`src/rtl/stepdown_corestate_seq_if.sv`:
```
// Control/status bundle between the brick controller and the stepdown core-state sequencer.
interface stepdown_corestate_seq_if;
  logic       en;
  logic       pgood;
  logic       ocp;
  logic       ovp;
  logic [2:0] cstate;
  logic [5:0] ss_code;
  logic       drv_en;
  logic       pg_ok;
  logic       fault;
  logic [2:0] retry_cnt;

  modport master (
    output en, pgood, ocp, ovp,
    input  cstate, ss_code, drv_en, pg_ok, fault, retry_cnt
  );

  modport slave (
    input  en, pgood, ocp, ovp,
    output cstate, ss_code, drv_en, pg_ok, fault, retry_cnt
  );
endinterface

```
`src/rtl/stepdown_corestate_seq.sv`:
```
// VMAX-6 stepdown core-state sequencer: precharge, soft-start ramp, regulation,
// OCP/OVP fault handling with cooldown and bounded auto-retry. All outputs registered.
module stepdown_corestate_seq #(
  parameter int PRECHG_CYC  = 16,
  parameter int SS_STEP_CYC = 4,
  parameter int SS_MAX      = 63,
  parameter int PG_TO       = 255,
  parameter int PG_DEB      = 8,
  parameter int COOL_CYC    = 1024,
  parameter int RETRY_MAX   = 3
) (
  input  logic                          CELCLK,
  input  logic                          CELRST,
  input  logic                          CELV,
  input  logic                          CELG,
  input  logic                          SUB,
  stepdown_corestate_seq_if.slave       sif
);

  typedef enum logic [2:0] {
    S_OFF   = 3'd0,
    S_PRE   = 3'd1,
    S_SS    = 3'd2,
    S_REG   = 3'd3,
    S_FAULT = 3'd4,
    S_COOL  = 3'd5,
    S_LATCH = 3'd6,
    S_BAD   = 3'd7
  } state_t;

  localparam logic [7:0]  PRE_LAST  = 8'(PRECHG_CYC - 1);
  localparam logic [3:0]  STEP_LAST = 4'(SS_STEP_CYC - 1);
  localparam logic [5:0]  SS_TOP    = 6'(SS_MAX);
  localparam logic [7:0]  PG_LAST   = 8'(PG_TO - 1);
  localparam logic [3:0]  DEB_LAST  = 4'(PG_DEB - 1);
  localparam logic [11:0] COOL_LAST = 12'(COOL_CYC - 1);
  localparam logic [2:0]  RETRY_TOP = 3'(RETRY_MAX);

  state_t      r_state;
  state_t      w_state_next;
  logic [7:0]  r_pre_cnt;
  logic [7:0]  r_pg_cnt;
  logic [3:0]  r_step_cnt;
  logic [3:0]  r_deb_cnt;
  logic [11:0] r_cool_cnt;
  logic [5:0]  r_ss_code;
  logic [2:0]  r_retry_cnt;
  logic        r_drv_en;
  logic        r_pg_ok;
  logic        r_fault;
  logic        w_flt;
  logic        w_ss_top;
  logic        w_unused_supply;

  // Supply and substrate pins are carried for netlist completeness only.
  assign w_unused_supply = ^{CELV, CELG, SUB};

  assign w_flt    = sif.ocp | sif.ovp;
  assign w_ss_top = (r_ss_code == SS_TOP);

  always_comb begin
    w_state_next = r_state;
    case (r_state)
      S_OFF: begin
        if (sif.en) w_state_next = S_PRE;
      end
      S_PRE: begin
        if (w_flt)                       w_state_next = S_FAULT;
        else if (!sif.en)                w_state_next = S_OFF;
        else if (r_pre_cnt == PRE_LAST)  w_state_next = S_SS;
      end
      S_SS: begin
        if (w_flt)                       w_state_next = S_FAULT;
        else if (!sif.en)                w_state_next = S_OFF;
        else if (w_ss_top) begin
          // pgood only counts once the ramp has finished
          if (sif.pgood)                 w_state_next = S_REG;
          else if (r_pg_cnt == PG_LAST)  w_state_next = S_FAULT;
        end
      end
      S_REG: begin
        if (w_flt)                       w_state_next = S_FAULT;
        else if (!sif.en)                w_state_next = S_OFF;
        else if (!sif.pgood && (r_deb_cnt == DEB_LAST))
                                         w_state_next = S_FAULT;
      end
      S_FAULT: begin
        w_state_next = S_COOL;
      end
      S_COOL: begin
        if (!sif.en)                     w_state_next = S_OFF;
        else if (r_cool_cnt == COOL_LAST)
          w_state_next = (r_retry_cnt < RETRY_TOP) ? S_PRE : S_LATCH;
      end
      S_LATCH: begin
        if (!sif.en)                     w_state_next = S_OFF;
      end
      default: begin
        w_state_next = S_OFF;
      end
    endcase
  end

  always_ff @(posedge CELCLK) begin
    if (CELRST) begin
      r_state     <= S_OFF;
      r_pre_cnt   <= '0;
      r_pg_cnt    <= '0;
      r_step_cnt  <= '0;
      r_deb_cnt   <= '0;
      r_cool_cnt  <= '0;
      r_ss_code   <= '0;
      r_retry_cnt <= '0;
      r_drv_en    <= 1'b0;
      r_pg_ok     <= 1'b0;
      r_fault     <= 1'b0;
    end else begin
      r_state  <= w_state_next;
      r_drv_en <= (w_state_next == S_SS) || (w_state_next == S_REG);
      r_pg_ok  <= (w_state_next == S_REG);
      r_fault  <= (w_state_next == S_FAULT) || (w_state_next == S_COOL) ||
                  (w_state_next == S_LATCH);

      if ((w_state_next == S_OFF) || ((w_state_next == S_REG) && (r_state != S_REG)))
        r_retry_cnt <= '0;
      else if ((r_state == S_COOL) && (w_state_next == S_PRE))
        r_retry_cnt <= r_retry_cnt + 3'd1;

      if (w_state_next != r_state) begin
        // Every counter starts from zero in the state being entered.
        r_pre_cnt  <= '0;
        r_pg_cnt   <= '0;
        r_step_cnt <= '0;
        r_deb_cnt  <= '0;
        r_cool_cnt <= '0;
        r_ss_code  <= (w_state_next == S_REG) ? SS_TOP : 6'd0;
      end else begin
        case (r_state)
          S_PRE: r_pre_cnt <= r_pre_cnt + 8'd1;
          S_SS: begin
            if (w_ss_top) begin
              r_pg_cnt <= r_pg_cnt + 8'd1;
            end else if (r_step_cnt == STEP_LAST) begin
              r_step_cnt <= '0;
              r_ss_code  <= r_ss_code + 6'd1;
            end else begin
              r_step_cnt <= r_step_cnt + 4'd1;
            end
          end
          S_REG:   r_deb_cnt  <= sif.pgood ? 4'd0 : (r_deb_cnt + 4'd1);
          S_COOL:  r_cool_cnt <= r_cool_cnt + 12'd1;
          default: ;
        endcase
      end
    end
  end

  assign sif.cstate    = r_state;
  assign sif.ss_code   = r_ss_code;
  assign sif.drv_en    = r_drv_en;
  assign sif.pg_ok     = r_pg_ok;
  assign sif.fault     = r_fault;
  assign sif.retry_cnt = r_retry_cnt;

endmodule

```
`src/flat_wrapper.sv`:
```
// flat-port wrapper written by rule: the top's interface ports become plain ports
module stepdown_corestate_seq_flat 
#(
  parameter int PRECHG_CYC  = 16,
  parameter int SS_STEP_CYC = 4,
  parameter int SS_MAX      = 63,
  parameter int PG_TO       = 255,
  parameter int PG_DEB      = 8,
  parameter int COOL_CYC    = 1024,
  parameter int RETRY_MAX   = 3
)
  (CELCLK, CELRST, CELV, CELG, SUB, sif_en, sif_pgood, sif_ocp, sif_ovp, sif_cstate, sif_ss_code, sif_drv_en, sif_pg_ok, sif_fault, sif_retry_cnt);
  stepdown_corestate_seq_if sif_i ();
  input  logic CELCLK;
  input  logic CELRST;
  input  logic CELV;
  input  logic CELG;
  input  logic SUB;
  input wire logic [$bits(sif_i.en)-1:0] sif_en;
  input wire logic [$bits(sif_i.pgood)-1:0] sif_pgood;
  input wire logic [$bits(sif_i.ocp)-1:0] sif_ocp;
  input wire logic [$bits(sif_i.ovp)-1:0] sif_ovp;
  output wire logic [$bits(sif_i.cstate)-1:0] sif_cstate;
  output wire logic [$bits(sif_i.ss_code)-1:0] sif_ss_code;
  output wire logic [$bits(sif_i.drv_en)-1:0] sif_drv_en;
  output wire logic [$bits(sif_i.pg_ok)-1:0] sif_pg_ok;
  output wire logic [$bits(sif_i.fault)-1:0] sif_fault;
  output wire logic [$bits(sif_i.retry_cnt)-1:0] sif_retry_cnt;
  assign sif_i.en = sif_en;
  assign sif_i.pgood = sif_pgood;
  assign sif_i.ocp = sif_ocp;
  assign sif_i.ovp = sif_ovp;
  assign sif_cstate = sif_i.cstate;
  assign sif_ss_code = sif_i.ss_code;
  assign sif_drv_en = sif_i.drv_en;
  assign sif_pg_ok = sif_i.pg_ok;
  assign sif_fault = sif_i.fault;
  assign sif_retry_cnt = sif_i.retry_cnt;
  stepdown_corestate_seq #(.PRECHG_CYC(PRECHG_CYC), .SS_STEP_CYC(SS_STEP_CYC), .SS_MAX(SS_MAX), .PG_TO(PG_TO), .PG_DEB(PG_DEB), .COOL_CYC(COOL_CYC), .RETRY_MAX(RETRY_MAX)) u_core (.CELCLK(CELCLK), .CELRST(CELRST), .CELV(CELV), .CELG(CELG), .SUB(SUB), .sif(sif_i));
endmodule
```
`config.mk`:
```
export PLATFORM = asap7
export DESIGN_NAME = stepdown_corestate_seq_flat
export DESIGN_NICKNAME = d
export VERILOG_FILES = /design/src/rtl/stepdown_corestate_seq_if.sv /design/src/rtl/stepdown_corestate_seq.sv /design/src/flat_wrapper.sv
export SDC_FILE = /design/constraint.sdc
export NUM_CORES = 1
export LEC_CHECK = 0
export BUFFER_PORTS_ARGS = -buffer_cell BUFx2_ASAP7_75t_R
export CORE_MARGIN = 1
export CORE_UTILIZATION = 46
export CORNER = TC
export CTS_CLUSTER_DIAMETER = 30
export DETAILED_ROUTE_END_ITERATION = 6
export PLACE_DENSITY = 0.65
export SYNTH_ARGS = -nofsm -noshare
export SYNTH_HDL_FRONTEND = slang
export SYNTH_SLANG_ARGS = --single-unit
```
`constraint.sdc`:
```
# times in ps, capacitances in fF
create_clock -name CELCLK -period 563 [get_ports CELCLK]
set_clock_uncertainty 5 [all_clocks]
set_input_delay 112.6 -clock CELCLK [delete_from_list [all_inputs] [get_ports CELCLK]]
set_output_delay 112.6 -clock CELCLK [all_outputs]
set_load 5 [all_outputs]
```
==> qor.csv <==
stage;metric;value;unit
run_status;run_status;finished clean;
synthesis;synth_xor_xnor_area_share;4.20;%
synthesis;synth_compound_area_share;11.5;%
final_layout;layout.nets;331;
setup_path;startpoint_type;register;
die;initial_utilization;47.8;%
cts;cts_tree;done;
setup_path;crit_fanout;29;
cts;worst_setup_hold_path_clk_slew;46;ps
cts;clk-insertion-delay-late;58;ps
power_and_ir_drop;vdd_ir_drop_max;1.22;mV
die;io_pins;24;
timing;rsz_0062_raised_after_global_routing;no;
global_routing;grt_start_max_net_pins;30;
drt;drc;0;
die;core_box_area;81.3;µm²
die;number_of_placement_rows;33;
setup_path;arrival;514;ps
drt;detail_route.first_pass.iterations;4;
global_routing;grt_pass1_vias;2360;
drt;num_vias;2590;
global_routing;grtUsageTotal;6.19;%
timing;timing.setup.tns;0;ps
setup_path;worst-r2r-cell-count;9;
synthesis;postSynthRegisterBits;50;
drt;drt-wirelength-per-cell;1.58;µm
cts;post-cts-setup-buffer-count;0;
die;die_y;11.2;µm
timing;maxSlewViolCount;0;
cts;post_cts_resize_count;0;
power_and_ir_drop;p_leak;38.9;nW
drt;drt-initial-drc-count;47;
global_routing;global_route_wire_length_before_repair;1020;µm
die;die_width;11.2;µm
final_layout;layout.cells.most_common;DFFHQNx1;
placement;routabilityCongestion;0.546;
timing;slew_of_the_pin_with_the_lowest_slew_margin;96.4;ps
global_routing;grt_overflow;0;
drt;via_per_inst;6.66;
drt;wl;616;µm
setup_path;timing.critical_path.to;u_core.r_cool_cnt[3]$_SDFFE_PP0P_;
timing;relSlewSlack;69.9;%
setup_path;r2r-end;u_core.r_cool_cnt[3]$_SDFFE_PP0P_;
flow_run;max_cap_viol_count;0;
cts;cts_hold_buf;0;
synthesis;synth_comb_area_leader;simple AND/OR/NAND/NOR gates;
placement;detailed_place_hpwl;458;µm
synthesis;post_synthesis_instance_area;38.9;µm²
power_and_ir_drop;power.density;4570;nW/µm²
timing;setup-violations-final;0;
synthesis;yosysWarningCount;1;
timing;setup_ws;89.1;ps
setup_path;worstSetupStartpoint;u_core.sif.ss_code[0]$_SDFFE_PP0P_;
setup_path;required;603;ps
cts;cts_root_buffer;BUFx2;
setup_path;critical_path.reg2reg.startpoint;u_core.sif.ss_code[0]$_SDFFE_PP0P_;
setup_path;timing_worst_setup_path_type;register to register;
synthesis;part_of_the_yosys_area_used_for_sequential_elements;37.5;%
hold_path;hold_path.startpoint;u_core.sif.retry_cnt[2]$_SDFFE_PP0P_;
synthesis;synth_simple_gate_area_share;41.3;%
cts;clock_tree.buffer_depth;2;
placement;pre_cts_slack;76.3;ps
final_layout;most-common-layout-cells;DFFHQNx1, NAND2x1, BUFx2;
drt;antenna_left;0;
hold_path;hold_path_class;register to register;
synthesis;synthFlopType;DFFHQNx1;
final_layout;area_growth;8.14;%
setup_path;ff2ff_setup_slack;89;ps
cts;cts_inserted_buffers;5;
cts;cts_sinks;50;
final_layout;antenna_cells_inserted;0;
synthesis;synthAdderAreaFrac;0;%
timing;hold_viol;0;
cts;clock_tree.htree_level_count;2;
setup_path;worstSetupEndpointType;register;
synthesis;yosys.cell_types.count;32;
timing;achievable-frequency;2.11;GHz
placement;i_o_buffers;20;
die;die_area;125;µm²
final_layout;fraction_of_layout_cells_with_a_size_suffix_above_1;34.4;%
synthesis;synthesis.instances;302;
synthesis;syn_avg_cell_area;0.129;µm²
power_and_ir_drop;total_power;192;µW
timing;finalWorstPathRequiredPeriod;474;ps
synthesis;postSynthNetCount;311;
synthesis;synthArstFlopShare;0;%
timing;final_min_period_over_clock_period;84.2;%
## cells in the mapped netlist (6+ instances only)
library cell / instances / area, µm²
DFFHQNx1: 50 / 14.6
NAND2x1: 31 / 2.71
OR3x1: 23 / 2.01
INVx1: 22 / 0.962
NOR2x1: 20 / 1.75
AND3x1: 18 / 1.57
AND3x2: 18 / 1.84
OA21x2: 16 / 1.63
OR2x2: 15 / 1.31
OR4x1: 11 / 1.12
AND2x2: 10 / 0.875
AND2x4: 7 / 1.02
OR5x1: 7 / 0.816
XOR2x2: 6 / 0.962
## where the power goes
group	internal [mW]	switching [mW]	total [mW]
clock network	0.0133	0.0325	0.0458
registers	0.106	0.00292	0.109
logic	0.0153	0.0218	0.0371
## metrics by stage
step	std cells	hold WS [ps]	utilization (%)	area, µm²
after global placement	381	54.4	51.0	41.5
after detailed placement	381	53.9	51.0	41.5
after global routing	389	56.4	51.7	42.0
after CTS	389	53.9	51.7	42.0
final	389	53.1	51.7	42.0
after floorplan	302	51.5	-	38.9
## sequential cells by signal, summed over array words and instances (netlist names)
| register | flops |
|---|---|
| u_core.r_cool_cnt | 12 |
| u_core.r_pg_cnt | 8 |
| u_core.r_pre_cnt | 8 |
| u_core.sif.ss_code | 6 |
| u_core.r_deb_cnt | 4 |
| u_core.r_step_cnt | 4 |
| u_core.sif.cstate | 3 |
| u_core.sif.retry_cnt | 3 |
| u_core.sif.drv_en | 1 |
| u_core.sif.pg_ok | 1 |
## per-layer routing
metal	track usage, %	wire length [µm]	share of wire [%]	vias to the layer above
M1	-	-	-	1089
M7	0	0	0	-
M2	14.3	266	43	1381
M6	0	0	0	0
M3	12.1	295	48	106
M5	1.62	13	2.1	0
M4	2.08	39	6.3	14
## worst max-delay path, stage by stage (launching register included)
cell and delay, ps:
DFFHQNx1 76, OR5x1 65, OR4x1 55, OR2x2 30
AO221x1 28, AND2x2 32, XNOR2x1 23, AND3x1 57
BUFx6f 42, AND3x2 37
## cell type report
class | count | area, µm²
Fill cell | 422 | 39.3
Inverter | 25 | 1.17
Sequential cell | 50 | 14.6
Tap cell | 66 | 1.92
Clock buffer | 7 | 0.510
Timing Repair Buffer | 21 | 1.60
Multi-Input combinational cell | 219 | 22.2
Clock inverter | 1 | 0.0729
## kinds of logic after synthesis
kind of cell,after synthesis
buffers and inverters,33
AO/OA/AOI/OAI,40
AND/OR/NAND/NOR,169
XOR/XNOR,10
flip-flops,50
## worst min path at each step
stage                                                       to  slack, ps  cells after the start
after floorplan           u_core.sif.retry_cnt[2]$_SDFFE_PP0P_         51                      1
after global placement    u_core.sif.retry_cnt[2]$_SDFFE_PP0P_         54                      1
after detailed placement  u_core.sif.retry_cnt[2]$_SDFFE_PP0P_         54                      1
after CTS                 u_core.sif.retry_cnt[2]$_SDFFE_PP0P_         54                      1
after global routing      u_core.sif.retry_cnt[2]$_SDFFE_PP0P_         56                      1
final                     u_core.sif.retry_cnt[2]$_SDFFE_PP0P_         53                      1
No activity file was read; power rests on OpenSTA's default activity.
